--- src/rtl/pc_sequencer_pkg.sv ---
// Shared encodings for the fetch sequencer: FSM states, redirect kind codes and default widths.
package pc_seq_pkg;

    typedef enum logic [1:0] {
        BOOT   = 2'd0,
        FETCH  = 2'd1,
        ISSUE  = 2'd2,
        HALTED = 2'd3
    } pc_state_e;

    localparam logic [1:0] RK_BRANCH = 2'b00;
    localparam logic [1:0] RK_JUMP   = 2'b01;
    localparam logic [1:0] RK_CALL   = 2'b10;
    localparam logic [1:0] RK_RET    = 2'b11;

    localparam int DEFAULT_PC_WIDTH    = 10;
    localparam int DEFAULT_INSTR_WIDTH = 32;
    localparam int DEFAULT_STACK_DEPTH = 4;

endpackage

--- src/rtl/pc_sequencer_if.sv ---
// Bundle of the sequencer's memory-side, decode-side and control signals, plus the FSM debug view.
interface pc_sequencer_if #(
    parameter int PC_WIDTH    = pc_seq_pkg::DEFAULT_PC_WIDTH,
    parameter int INSTR_WIDTH = pc_seq_pkg::DEFAULT_INSTR_WIDTH
) ();

    // Handshakes: imemReq is held with a stable imemAddr until the cycle imemAck is high (ack may
    // coincide with the first request cycle); instrValid holds instr/instrPc stable until the cycle
    // instrReady is high, and redirect/halt inputs only matter in that same accepting cycle.
    logic                   imemReq;
    logic [PC_WIDTH-1:0]    imemAddr;
    logic                   imemAck;
    logic [INSTR_WIDTH-1:0] imemData;

    logic                   instrValid;
    logic [INSTR_WIDTH-1:0] instr;
    logic [PC_WIDTH-1:0]    instrPc;
    logic                   instrReady;

    logic                   redirectValid;
    logic [1:0]             redirectKind;
    logic [PC_WIDTH-1:0]    redirectTarget;

    logic                   haltReq;
    logic                   resumeReq;
    logic [PC_WIDTH-1:0]    programCounter;
    logic                   halted;
    logic                   stackFault;
    pc_seq_pkg::pc_state_e  dbgState;

    modport master (
        output imemReq, imemAddr,
        input  imemAck, imemData,
        output instrValid, instr, instrPc,
        input  instrReady, redirectValid, redirectKind, redirectTarget,
        input  haltReq, resumeReq,
        output programCounter, halted, stackFault, dbgState
    );

    modport slave (
        input  imemReq, imemAddr,
        output imemAck, imemData,
        input  instrValid, instr, instrPc,
        output instrReady, redirectValid, redirectKind, redirectTarget,
        output haltReq, resumeReq,
        input  programCounter, halted, stackFault, dbgState
    );

endinterface

--- src/rtl/pc_sequencer_return_stack.sv ---
// LIFO of return addresses; pushes when full and pops when empty are dropped (caller flags the fault).
module return_stack #(
    parameter int WIDTH = 10,
    parameter int DEPTH = 4
) (
    input  logic             clock,
    input  logic             resetN,
    input  logic             push_i,
    input  logic             pop_i,
    input  logic [WIDTH-1:0] data_i,
    output logic [WIDTH-1:0] top_o,
    output logic             full_o,
    output logic             empty_o
);

    localparam int CW = $clog2(DEPTH + 1);
    localparam int IW = (DEPTH > 1) ? $clog2(DEPTH) : 1;

    logic [WIDTH-1:0] mem_q [DEPTH];
    logic [CW-1:0]    count_q, count_d;
    logic [IW-1:0]    wr_idx, top_idx;

    assign full_o  = (count_q == CW'(DEPTH));
    assign empty_o = (count_q == '0);
    assign wr_idx  = IW'(count_q);
    assign top_idx = IW'(count_q - CW'(1));
    assign top_o   = mem_q[top_idx];

    always_comb begin
        count_d = count_q;
        if (push_i && !full_o) begin
            count_d = count_q + CW'(1);
        end else if (pop_i && !empty_o) begin
            count_d = count_q - CW'(1);
        end
    end

    always_ff @(posedge clock) begin
        if (!resetN) begin
            count_q <= '0;
        end else begin
            count_q <= count_d;
        end
    end

    // Entries need no reset: only the count decides what is visible.
    always_ff @(posedge clock) begin
        if (push_i && !full_o) begin
            mem_q[wr_idx] <= data_i;
        end
    end

endmodule

--- src/rtl/pc_sequencer.sv ---
// Fetch-side PC owner: fetches a word, holds it for decode, then applies redirects and halt/resume.
// Call/return via a return stack is built only when PC_RETURN_STACK_EN is defined.
module pc_sequencer
    import pc_seq_pkg::*;
#(
    parameter int                  PC_WIDTH     = DEFAULT_PC_WIDTH,
    parameter int                  INSTR_WIDTH  = DEFAULT_INSTR_WIDTH,
    parameter logic [PC_WIDTH-1:0] RESET_VECTOR = '0,
    parameter int                  STACK_DEPTH  = DEFAULT_STACK_DEPTH
) (
    input  logic           clock,
    input  logic           resetN,
    pc_sequencer_if.master bus
);

    pc_state_e              state_q, state_d;
    logic [PC_WIDTH-1:0]    pc_q, pc_d;
    logic [INSTR_WIDTH-1:0] instr_q, instr_d;
    logic [PC_WIDTH-1:0]    instr_pc_q, instr_pc_d;
    logic [PC_WIDTH-1:0]    pc_seq;

    if (STACK_DEPTH < 1) begin : g_depth_check
        $error("STACK_DEPTH must be at least 1");
    end

    // Wrap-around at the top of the address space falls out of the PC_WIDTH-bit adds.
    assign pc_seq = instr_pc_q + PC_WIDTH'(1);

`ifdef PC_RETURN_STACK_EN
    logic                push, pop, fault_set;
    logic                stk_full, stk_empty;
    logic [PC_WIDTH-1:0] stk_top;
    logic                fault_q;

    return_stack #(
        .WIDTH (PC_WIDTH),
        .DEPTH (STACK_DEPTH)
    ) u_return_stack (
        .clock   (clock),
        .resetN  (resetN),
        .push_i  (push),
        .pop_i   (pop),
        .data_i  (pc_seq),
        .top_o   (stk_top),
        .full_o  (stk_full),
        .empty_o (stk_empty)
    );

    always_ff @(posedge clock) begin
        if (!resetN) begin
            fault_q <= 1'b0;
        end else if (fault_set) begin
            fault_q <= 1'b1;
        end
    end

    assign bus.stackFault = fault_q;
`else
    assign bus.stackFault = 1'b0;
`endif

    always_comb begin
        state_d    = state_q;
        pc_d       = pc_q;
        instr_d    = instr_q;
        instr_pc_d = instr_pc_q;
`ifdef PC_RETURN_STACK_EN
        push       = 1'b0;
        pop        = 1'b0;
        fault_set  = 1'b0;
`endif
        case (state_q)
            BOOT: begin
                state_d = FETCH;
            end
            FETCH: begin
                if (bus.imemAck) begin
                    instr_d    = bus.imemData;
                    instr_pc_d = pc_q;
                    state_d    = ISSUE;
                end
            end
            ISSUE: begin
                if (bus.instrReady) begin
                    pc_d = pc_seq;
                    if (bus.redirectValid) begin
                        case (bus.redirectKind)
                            RK_BRANCH: pc_d = pc_seq + bus.redirectTarget;
                            RK_JUMP:   pc_d = bus.redirectTarget;
                            RK_CALL: begin
                                pc_d = bus.redirectTarget;
`ifdef PC_RETURN_STACK_EN
                                if (stk_full) fault_set = 1'b1;
                                else          push      = 1'b1;
`endif
                            end
                            RK_RET: begin
`ifdef PC_RETURN_STACK_EN
                                if (stk_empty) begin
                                    fault_set = 1'b1;
                                end else begin
                                    pop  = 1'b1;
                                    pc_d = stk_top;
                                end
`endif
                            end
                        endcase
                    end
                    state_d = bus.haltReq ? HALTED : FETCH;
                end
            end
            HALTED: begin
                if (bus.resumeReq) begin
                    state_d = FETCH;
                end
            end
        endcase
    end

    always_ff @(posedge clock) begin
        if (!resetN) begin
            state_q    <= BOOT;
            pc_q       <= RESET_VECTOR;
            instr_q    <= '0;
            instr_pc_q <= '0;
        end else begin
            state_q    <= state_d;
            pc_q       <= pc_d;
            instr_q    <= instr_d;
            instr_pc_q <= instr_pc_d;
        end
    end

    assign bus.imemReq        = (state_q == FETCH);
    assign bus.imemAddr       = pc_q;
    assign bus.instrValid     = (state_q == ISSUE);
    assign bus.instr          = instr_q;
    assign bus.instrPc        = instr_pc_q;
    assign bus.programCounter = pc_q;
    assign bus.halted         = (state_q == HALTED);
    assign bus.dbgState       = state_q;

endmodule

--- src/flat_wrapper.sv ---
// flat-port wrapper written by rule: the top's interface ports become plain ports
module pc_sequencer_flat import pc_seq_pkg::*;
#(
    parameter int                  PC_WIDTH     = DEFAULT_PC_WIDTH,
    parameter int                  INSTR_WIDTH  = DEFAULT_INSTR_WIDTH,
    parameter logic [PC_WIDTH-1:0] RESET_VECTOR = '0,
    parameter int                  STACK_DEPTH  = DEFAULT_STACK_DEPTH
)
  (clock, resetN, bus_imemReq, bus_imemAddr, bus_imemAck, bus_imemData, bus_instrValid, bus_instr, bus_instrPc, bus_instrReady, bus_redirectValid, bus_redirectKind, bus_redirectTarget, bus_haltReq, bus_resumeReq, bus_programCounter, bus_halted, bus_stackFault, bus_dbgState);
  pc_sequencer_if #(.PC_WIDTH(PC_WIDTH), .INSTR_WIDTH(INSTR_WIDTH)) bus_i ();
  input  logic clock;
  input  logic resetN;
  output wire logic [$bits(bus_i.imemReq)-1:0] bus_imemReq;
  output wire logic [$bits(bus_i.imemAddr)-1:0] bus_imemAddr;
  input wire logic [$bits(bus_i.imemAck)-1:0] bus_imemAck;
  input wire logic [$bits(bus_i.imemData)-1:0] bus_imemData;
  output wire logic [$bits(bus_i.instrValid)-1:0] bus_instrValid;
  output wire logic [$bits(bus_i.instr)-1:0] bus_instr;
  output wire logic [$bits(bus_i.instrPc)-1:0] bus_instrPc;
  input wire logic [$bits(bus_i.instrReady)-1:0] bus_instrReady;
  input wire logic [$bits(bus_i.redirectValid)-1:0] bus_redirectValid;
  input wire logic [$bits(bus_i.redirectKind)-1:0] bus_redirectKind;
  input wire logic [$bits(bus_i.redirectTarget)-1:0] bus_redirectTarget;
  input wire logic [$bits(bus_i.haltReq)-1:0] bus_haltReq;
  input wire logic [$bits(bus_i.resumeReq)-1:0] bus_resumeReq;
  output wire logic [$bits(bus_i.programCounter)-1:0] bus_programCounter;
  output wire logic [$bits(bus_i.halted)-1:0] bus_halted;
  output wire logic [$bits(bus_i.stackFault)-1:0] bus_stackFault;
  output wire logic [$bits(bus_i.dbgState)-1:0] bus_dbgState;
  assign bus_imemReq = bus_i.imemReq;
  assign bus_imemAddr = bus_i.imemAddr;
  assign bus_i.imemAck = bus_imemAck;
  assign bus_i.imemData = bus_imemData;
  assign bus_instrValid = bus_i.instrValid;
  assign bus_instr = bus_i.instr;
  assign bus_instrPc = bus_i.instrPc;
  assign bus_i.instrReady = bus_instrReady;
  assign bus_i.redirectValid = bus_redirectValid;
  assign bus_i.redirectKind = bus_redirectKind;
  assign bus_i.redirectTarget = bus_redirectTarget;
  assign bus_i.haltReq = bus_haltReq;
  assign bus_i.resumeReq = bus_resumeReq;
  assign bus_programCounter = bus_i.programCounter;
  assign bus_halted = bus_i.halted;
  assign bus_stackFault = bus_i.stackFault;
  assign bus_dbgState = bus_i.dbgState;
  pc_sequencer #(.PC_WIDTH(PC_WIDTH), .INSTR_WIDTH(INSTR_WIDTH), .RESET_VECTOR(RESET_VECTOR), .STACK_DEPTH(STACK_DEPTH)) u_core (.clock(clock), .resetN(resetN), .bus(bus_i));
endmodule
--- config.mk ---
export PLATFORM = ihp-sg13g2
export DESIGN_NAME = pc_sequencer_flat
export DESIGN_NICKNAME = d
export VERILOG_FILES = /design/src/rtl/pc_sequencer_pkg.sv /design/src/rtl/pc_sequencer_if.sv /design/src/rtl/pc_sequencer_return_stack.sv /design/src/rtl/pc_sequencer.sv /design/src/flat_wrapper.sv
export SDC_FILE = /design/constraint.sdc
export NUM_CORES = 1
export LEC_CHECK = 0
export ABC_AREA = 0
export BUFFER_PORTS_ARGS = -buffer_cell sg13g2_buf_2
export CAP_MARGIN = 10
export CORE_MARGIN = 20
export CORE_UTILIZATION = 30
export CTS_BUF_LIST = sg13g2_buf_4 sg13g2_buf_8
export DETAILED_ROUTE_END_ITERATION = 12
export MAX_ROUTING_LAYER = Metal4
export SKIP_CTS_REPAIR_TIMING = 1
export SYNTH_ARGS = -nofsm -noshare
export SYNTH_HDL_FRONTEND = slang
export SYNTH_SLANG_ARGS = --single-unit
--- constraint.sdc ---
create_clock -name clock -period 2.5 [get_ports clock]
set_clock_uncertainty 0.2 [all_clocks]
set_input_delay 0.25 -clock clock [delete_from_list [all_inputs] [get_ports clock]]
set_output_delay 0.25 -clock clock [all_outputs]
set_load 0.05 [all_outputs]
==> results.ini, run 1 <==
[timing]
setup_violations = 0
fin_crit_ns = 2.26
rsz0062_at_grt = false
finalMaxSlewViolations = 0
hold_viol = 0
holdWs_ns = 0.0523
setup_tns_ns = 0
worstMarginPinSlew_ns = 0.383
slew_headroom_pct = 84.7
drv_fanout = 0
max_freq_mhz = 442
post-route-period-util_pct = 90.5

[floorplan]
fp.dieH_um = 191
core-area_um2 = 22200
tap_cells = 0
dieWidth_um = 191
dieArea_um2 = 36400
start_util_pct = 30.7
ioPinCount = 119
fp-row-count = 39

[pwr]
p_int_mw = 1.56
peakVddDrop_mv = 3.52
p_sw_mw = 0.415
swShare_pct = 21.0
power.leakage_nw = 904
power.density_nw_per_um2 = 243
p_comb_share_pct = 13.9
p_clk_share_pct = 24.4
seq_power_share_pct = 61.7

[logic_synthesis]
yosys_most_used_dff = dfrbpq_1
ys_seq_elements = 54
synth.top_cell.area_share_pct = 38.7
ys_types = 38
synth_area_leaders = dfrbpq_1 39%, a21oi_1 8.9%, nand2_1 7.8%
syn_avg_cell_area_um2 = 14.1
seq_area_frac_synth_pct = 38.7
synth_area_leader_cell = dfrbpq_1
yosysWarnings = 1
netlist_area_um2 = 6830
syn_inst = 484

[cts]
clock-sinks = 54
path_clk_slew_ns = 0.03
cts_tree = built
ctsRootBufferMaster = buf_8
clock_latency_ns = 0.17
htree_num_levels = 3
cts_buffers = 9
clockBufferDepth = 2

[global_route]
grt_use_total_pct = 8.81
antenna_found_initial = 0
grt_pass1_wl_um = 26600
grt_max_degree = 9
grt_overflow = 0
grt_pass1_vias = 3947

[routing]
drc = 0
vias = 3815
wl_metal4_um = 522
detail-route-antenna-nets = 0
metal2_length_um = 8540
drt_iter0_markers = 203
routed-wl-metal3_um = 8360
viasPerCell = 5.86
finalWirelength_um = 17400
detail_route.wl_per_cell_um = 26.7
dr.pass1.iters = 4

[worst_setup_path]
slowest_delay_ns = 0.30
worstPathMaxFanout = 8
end_kind = flip-flop
slowest_stage = nand3_1
worstPathRequired_ns = 2.35
path_class = reg -> reg
path_cells = buf_1, nand3_1, a22oi_1, and2_1, and4_1, nor4_2, or3_1, nor3_1, nor4_2, a21oi_1
r2r_cells = 10
start_kind = flip-flop
cp_data_arrival_time_ns = 2.11
cpMostUsedCell = nor4_2

[cells_and_area]
regArea_um2 = 2650
area_delta_synth_final_pct = 19.3
nFillCells = 1498
final_util_pct = 36.7
nets = 702
layout-drive-gt1-share_pct = 21.4
fin_cells = 651
diodes = 0
multi_input_area_um2 = 3410
stdcell_area_um2 = 8150

[place]
dpl.cell_count = 640
dpl.hpwl_um = 14400
place_area_um2 = 7920
globalplace.congestion = 0.738
port_buffers = 117

[run_status]
run_status = completed

[run]
max_cap_viol_count = 0

[min_path]
min_path_type = in -> reg
holdPathStages = 3

kinds of logic (layout without fill, tap and decap cells):
kind of cell	count (synthesis)	in the layout	share of synthesized area, %
buffers and inverters	74	188	11.1
and+or+nand+nor	208	208	26.8
muxes	7	7	1.89
other	2	55	0.213
AOI/OAI and AO/OA	124	124	18.1
DFF	54	54	38.7
xor gates and xnor gates	15	15	3.19
power groups by stage:
| stage | combinational (mW) | clock [mW] | sequential [mW] |
|---|---|---|---|
| after floorplan | 0.136 | 0 | 1.28 |
| after global placement | 0.266 | 0 | 1.23 |
| after detailed placement | 0.271 | 0 | 1.23 |
| after CTS | 0.272 | 0.503 | 1.22 |
| after global routing | 0.298 | 0.530 | 1.22 |
| final | 0.274 | 0.482 | 1.22 |
layout make-up:
| cell class | instances | area share (%) |
|---|---|---|
| Clock buffer | 9 | 2.61 |
| Clock inverter | 2 | 0.134 |
| Inverter | 17 | 1.14 |
| Multi-Input combinational cell | 354 | 41.9 |
| Sequential cell | 54 | 32.5 |
| Tie cell | 55 | 4.90 |
| Timing Repair Buffer | 160 | 16.9 |
registers in the layout, indices dropped and copies added (netlist names):
register / flops
u_core.bus.instrPc: 10
u_core.bus.dbgState: 2
u_core.bus.instr: 32
u_core.bus.imemAddr: 10
stage by stage:
step / setup WS, ns / power [mW]
after floorplan: 0.429 / 1.41
after global placement: 0.429 / 1.50
after detailed placement: 0.319 / 1.50
after CTS: 0.309 / 2.00
after global routing: 0.122 / 2.05
final: 0.238 / 1.98
Yosys cell counts (all sizes together) (4+ instances only):
cell type and n:
a21o 9, a21oi 69, a221oi 8, a22oi 13, and2 11, buf 57
dfrbpq 54, inv 17, mux2 7, nand2 74, nand2b 5, nand3 56
nand4 8, nor2 23, nor2b 5, nor3 12, nor4 4, o21ai 25
xnor2 9, xor2 6
worst max-delay path, delay by kind of cell, from the launching register on:
kind | cells | cell delay (ns)
AND/OR/NAND/NOR | 7 | 1.26
AO/OA/AOI/OAI | 2 | 0.28
flip-flops | 1 | 0.22
buffers and inverters | 1 | 0.16
routing by layer:
layer,global-route usage (%),vias to the layer above,share of wire [%]
Metal1,-,1985,-
Metal2,15.0,1725,49
Metal3,10.7,105,48
Metal4,0.148,0,3.0
Metal5,-,-,0
cells in the final DEF (no fill, tap or decap), types with 13 or more instances in the layout:
| cell type | synthesis | final |
|---|---|---|
| a21oi_1 | 67 | 67 |
| o21ai_1 | 25 | 25 |
| a22oi_1 | 13 | 13 |
| nand2_1 | 73 | 73 |
| tiehi | 1 | 54 |
| nand3_1 | 56 | 56 |
| dfrbpq_1 | 54 | 54 |
| buf_2 | 2 | 117 |
| buf_1 | 37 | 43 |
| inv_1 | 17 | 19 |
| nor2_1 | 23 | 23 |
worst paths after layout:
path / startpoint / slack [ns] / to
setup / recovery: u_core.bus.instrPc[0] / 0.24 / u_core.bus.imemAddr[8]
hold / removal: bus_imemData[12] / 0.05 / u_core.bus.instr[12]
setup reg to reg: u_core.bus.instrPc[0] / 0.24 / u_core.bus.imemAddr[8]
hold reg to reg: u_core.bus.instr[0] / 0.10 / u_core.bus.instr[0]
No activity file was read; power rests on OpenSTA's default activity.
==> run 2, diff against run 1 <==
CELL_PAD_IN_SITES_DETAIL_PLACEMENT = 2   (was default)
CELL_PAD_IN_SITES_GLOBAL_PLACEMENT = 2   (was default)
PLACE_DENSITY_LB_ADDON = 0.1   (was default)
==> run 2 against run 1 <==
Net effect: clock power barely moved; non-clock buffer count rose by 1; combinational power rose by 3%; sequential share of layout area barely moved; first-iteration DRC count fell by 27%; sequential power barely moved; die area did not move; final area rose by 0.11%; register-to-register slack got worse by 0.02 ns; final cell count rose by 0.15%; worst hold slack got worse by 0.0056 ns; critical endpoint unchanged; largest cell class unchanged; highest routed layer unchanged.
==> results.ini, run 2 (synthesized netlist as in run 1, its figures left out) <==
[floorplan]
dieWidth_um = 191
fp.dieH_um = 191
start_util_pct = 30.7
ioPinCount = 119
fp-row-count = 39
dieArea_um2 = 36400
core-area_um2 = 22200
tap_cells = 0

[worst_setup_path]
worstPathMaxFanout = 6
crit_cells = 10
worstPathRequired_ns = 2.35
path_cells = buf_1, a21oi_1, a221oi_1, a21o_2, and4_1, nor4_2, nor3_2, a21oi_2, nor4_2, a21oi_1
r2r_slack_ns = 0.22
timing.rr.end = u_core.bus.imemAddr[8]
cp_data_arrival_time_ns = 2.13
slowest_stage = a221oi_1
start_kind = flip-flop
end_kind = flip-flop
path_buf_inv = 1
r2r_cells = 10
rr_startpoint = u_core.bus.instrPc[2]
path_class = reg -> reg
slowest_delay_ns = 0.33
critPathTopFamily = compound AO/OA/AOI/OAI gates

[pwr]
power.density_nw_per_um2 = 243
peakVddDrop_mv = 4.67
power.leakage_nw = 882
power_mw = 1.98

[timing]
setup_tns_ns = 0
max_freq_mhz = 439
slew_headroom_pct = 82.8
finalMaxSlewViolations = 0
drv_fanout = 0
worstMarginPinSlew_ns = 0.432
rsz0062_at_grt = false
fin_crit_ns = 2.28
post-route-period-util_pct = 91.2
setup_violations = 0
setup_slack_ns = 0.220
hold_viol = 0
holdWs_ns = 0.0467

[cells_and_area]
diodes = 0
multi_input_area_um2 = 3410
final_common_cell = buf_2
area_delta_synth_final_pct = 19.4
nFillCells = 1638
regArea_um2 = 2650
largest_reg_flops = 32
layout-drive-gt1-share_pct = 21.5
layout_common_cells = 118 x buf_2, 73 x nand2_1, 67 x a21oi_1
nets = 703

[min_path]
min_from = bus_imemData[3]
min_path_type = in -> reg
holdPathStages = 3
holdPathEnd = u_core.bus.instr[3]

[cts]
cts_buffers = 9
path_clk_slew_ns = 0.03
clockBufferDepth = 2
cts_tree = built
clock-sinks = 54
ctsRootBufferMaster = buf_8
htree_num_levels = 3
clock_latency_ns = 0.17

[place]
dp_slack_ns = 0.247
dpl.hpwl_um = 16100
globalplace.congestion = 0.672
port_buffers = 117

[global_route]
grt_max_degree = 9
grt_use_total_pct = 9.90
grt_pass1_wl_um = 29900
grt_overflow = 0
antenna_found_initial = 0
grt_pass1_vias = 4251

[routing]
drt_iter0_markers = 149
detail-route-antenna-nets = 0
drc = 0
detail_route.wl_per_cell_um = 29.6
vias = 3755
dr.pass1.iters = 4
finalWirelength_um = 19300
viasPerCell = 5.76

[run]
max_cap_viol_count = 0

[run_status]
run_status = completed

-- run 2: cell types whose count changed in the layout (fill, tap and decap cells not counted), sizes merged --
cell  change
buf       +1
-- run 2: area by class of cell --
class / instances / share of cell area, %
inverter: 17 / 1.13
sequential: 54 / 32.4
multi-input combinational: 354 / 41.8
clock buffer: 9 / 2.60
clock inverter: 2 / 0.133
timing repair buffer: 161 / 17.0
tie: 55 / 4.89
-- run 2: worst register-to-register path, delay by kind of cell, from the launching register on --
family / cells / stage delay [ns]
and+or+nand+nor: 4 / 0.72
buffers and inverters: 1 / 0.17
AOI/OAI and AO/OA: 5 / 0.84
DFF: 1 / 0.24
-- run 2: power breakdown --
group,internal (mW),total [mW],switching (mW)
logic,0.0865,0.281,0.195
registers,1.21,1.22,0.0125
clock network,0.268,0.484,0.215
total,1.56,1.98,0.422
-- run 2: stage by stage --
| step | area [µm²] | utilization [%] | std cells |
|---|---|---|---|
| finish | 8160 | 36.7 | 652 |
| global route | 8160 | 36.7 | 652 |
| global placement | 7930 | 35.7 | 641 |
| detailed placement | 7930 | 35.7 | 641 |
| floorplan | 7210 | - | 537 |
| CTS | 8160 | 36.7 | 652 |
-- run 2: how the worst max path moves through the flow --
stage,slack (ns),from,end
global route,0.06,u_core.bus.instrPc[0],u_core.bus.imemAddr[8]
detailed placement,0.25,u_core.bus.instrPc[2],u_core.bus.imemAddr[8]
floorplan,0.43,u_core.bus.instrPc[0],u_core.bus.imemAddr[6]
finish,0.22,u_core.bus.instrPc[2],u_core.bus.imemAddr[8]
CTS,0.24,u_core.bus.instrPc[2],u_core.bus.imemAddr[8]
global placement,0.37,u_core.bus.instrPc[0],u_core.bus.imemAddr[8]
-- run 2: metal layers --
| layer | vias to the layer above | routed length (µm) | global-route usage [%] |
|---|---|---|---|
| Metal1 | 1987 | - | - |
| Metal2 | 1742 | 11100 | 19.0 |
| Metal3 | 26 | 8030 | 10.4 |
| Metal4 | 0 | 162 | 0.0989 |
| Metal5 | - | 0 | - |
==> run 3, diff against run 2 <==
CORE_MARGIN = 22   (was 20)
RECOVER_POWER = 100   (was default)
==> run 3 against run 2 <==
Net effect: wire length increased by 2.5%; critical path depth is the same; non-clock buffer count increased by 1; count of clock-buffer cells in the layout did not move; worst hold slack got worse by 0.0046 ns; sequential power hardly changed; sequential share of layout area grew 0.53 points; final area down 1.6%; die area rose by 4.2%; critical path type unchanged; largest cell class unchanged; highest routed layer unchanged.
==> results.ini, run 3 (synthesized netlist as in run 1, its figures left out) <==
[floorplan]
core-area_um2 = 22200
ioPinCount = 119
dieArea_um2 = 38000
start_util_pct = 30.7
tap_cells = 0
dieWidth_um = 195
fp.dieH_um = 195
fp-row-count = 39

[worst_setup_path]
critPathTopFamily = compound AO/OA/AOI/OAI gates
path_class = reg -> reg
r2r_cells = 10
worstPathMaxFanout = 8
slowest_delay_ns = 0.30
crit_cells = 10
slowest_stage = a221oi_1
path_buf_inv = 1
worstPathRequired_ns = 2.36
end_kind = flip-flop
start_kind = flip-flop
cp_data_arrival_time_ns = 2.12
path_cells = buf_1, o21ai_1, a221oi_1, a21o_2, and4_1, nor4_2, nor3_2, a21oi_2, nor4_1, a21oi_1

[cts]
cts_tree = built
clock_latency_ns = 0.18
ctsRootBufferMaster = buf_8
clock-sinks = 54
path_clk_slew_ns = 0.03
htree_num_levels = 3
clockBufferDepth = 2
cts_buffers = 9

[place]
place_area_um2 = 7940
dpl.cell_count = 642
dp_slack_ns = 0.293
globalplace.congestion = 0.672
port_buffers = 117
dpl.hpwl_um = 16300

[global_route]
grt_overflow = 0
grt_max_degree = 9
grt_pass1_vias = 4223
grt_pass1_wl_um = 30500
grt_use_total_pct = 9.80
antenna_found_initial = 0

[routing]
detail-route-antenna-nets = 0
drt_iter0_markers = 132
viasPerCell = 5.72
dr.pass1.iters = 4
wl_metal4_um = 112
metal2_length_um = 11200
finalWirelength_um = 19800
detail_route.wl_per_cell_um = 30.3
drc = 0
vias = 3737
routed-wl-metal3_um = 8530

[cells_and_area]
final_util_pct = 36.1
stdcell_area_um2 = 8030
final_common_cell = buf_1
fin_cells = 653
layout_common_cells = 111 x buf_1, 73 x nand2_1, 68 x a21oi_1
largest_reg_flops = 32
layout-drive-gt1-share_pct = 10.9
area_delta_synth_final_pct = 17.5
diodes = 0
nets = 704

[timing]
slew_headroom_pct = 82.3
rsz0062_at_grt = false
holdWs_ns = 0.0421
setup_tns_ns = 0
drv_fanout = 0
setup_violations = 0
post-route-period-util_pct = 90.6
fin_crit_ns = 2.26
setup_slack_ns = 0.235
worstMarginPinSlew_ns = 0.444
finalMaxSlewViolations = 0
max_freq_mhz = 442
hold_viol = 0

[min_path]
holdPathStages = 3
min_path_type = in -> reg

[pwr]
power_mw = 1.98
power.density_nw_per_um2 = 247
peakVddDrop_mv = 7.82
power.leakage_nw = 886

[run]
max_cap_viol_count = 0

[run_status]
run_status = completed

run 3: cell types whose count changed in the layout (fill, tap and decap cells not counted), sizes merged:
cell	delta
buf	+1
run 3: area by class of cell:
cell class,count,area [µm²]
Timing Repair Buffer,162,1270
Multi-Input combinational cell,354,3400
Fill cell,1634,14200
Clock inverter,2,10.9
Inverter,17,92.5
Sequential cell,54,2650
Tie cell,55,399
Clock buffer,9,212
run 3: worst min-delay path, stage by stage:
cell and delay, ns:
buf_2 0.06, nand3_1 0.03, a21oi_1 0.05
run 3: where the power goes:
group          switching, mW  internal [mW]  total (mW)
combinational          0.194         0.0786       0.273
clock                  0.224          0.268       0.492
sequential            0.0122           1.21        1.22
run 3: worst paths after layout:
check | start | to | slack (ns)
min reg2reg | u_core.bus.instr[24] | u_core.bus.instr[24] | 0.10
max reg2reg | u_core.bus.instrPc[0] | u_core.bus.imemAddr[8] | 0.24
max | u_core.bus.instrPc[0] | u_core.bus.imemAddr[8] | 0.24
min | bus_imemData[7] | u_core.bus.instr[7] | 0.04
run 3: routing by layer:
layer,vias up,share of wire [%],GRT usage [%]
Metal5,-,0,-
Metal4,0,0.57,0
Metal3,21,43,10.6
Metal2,1717,56,18.5
Metal1,1999,-,-
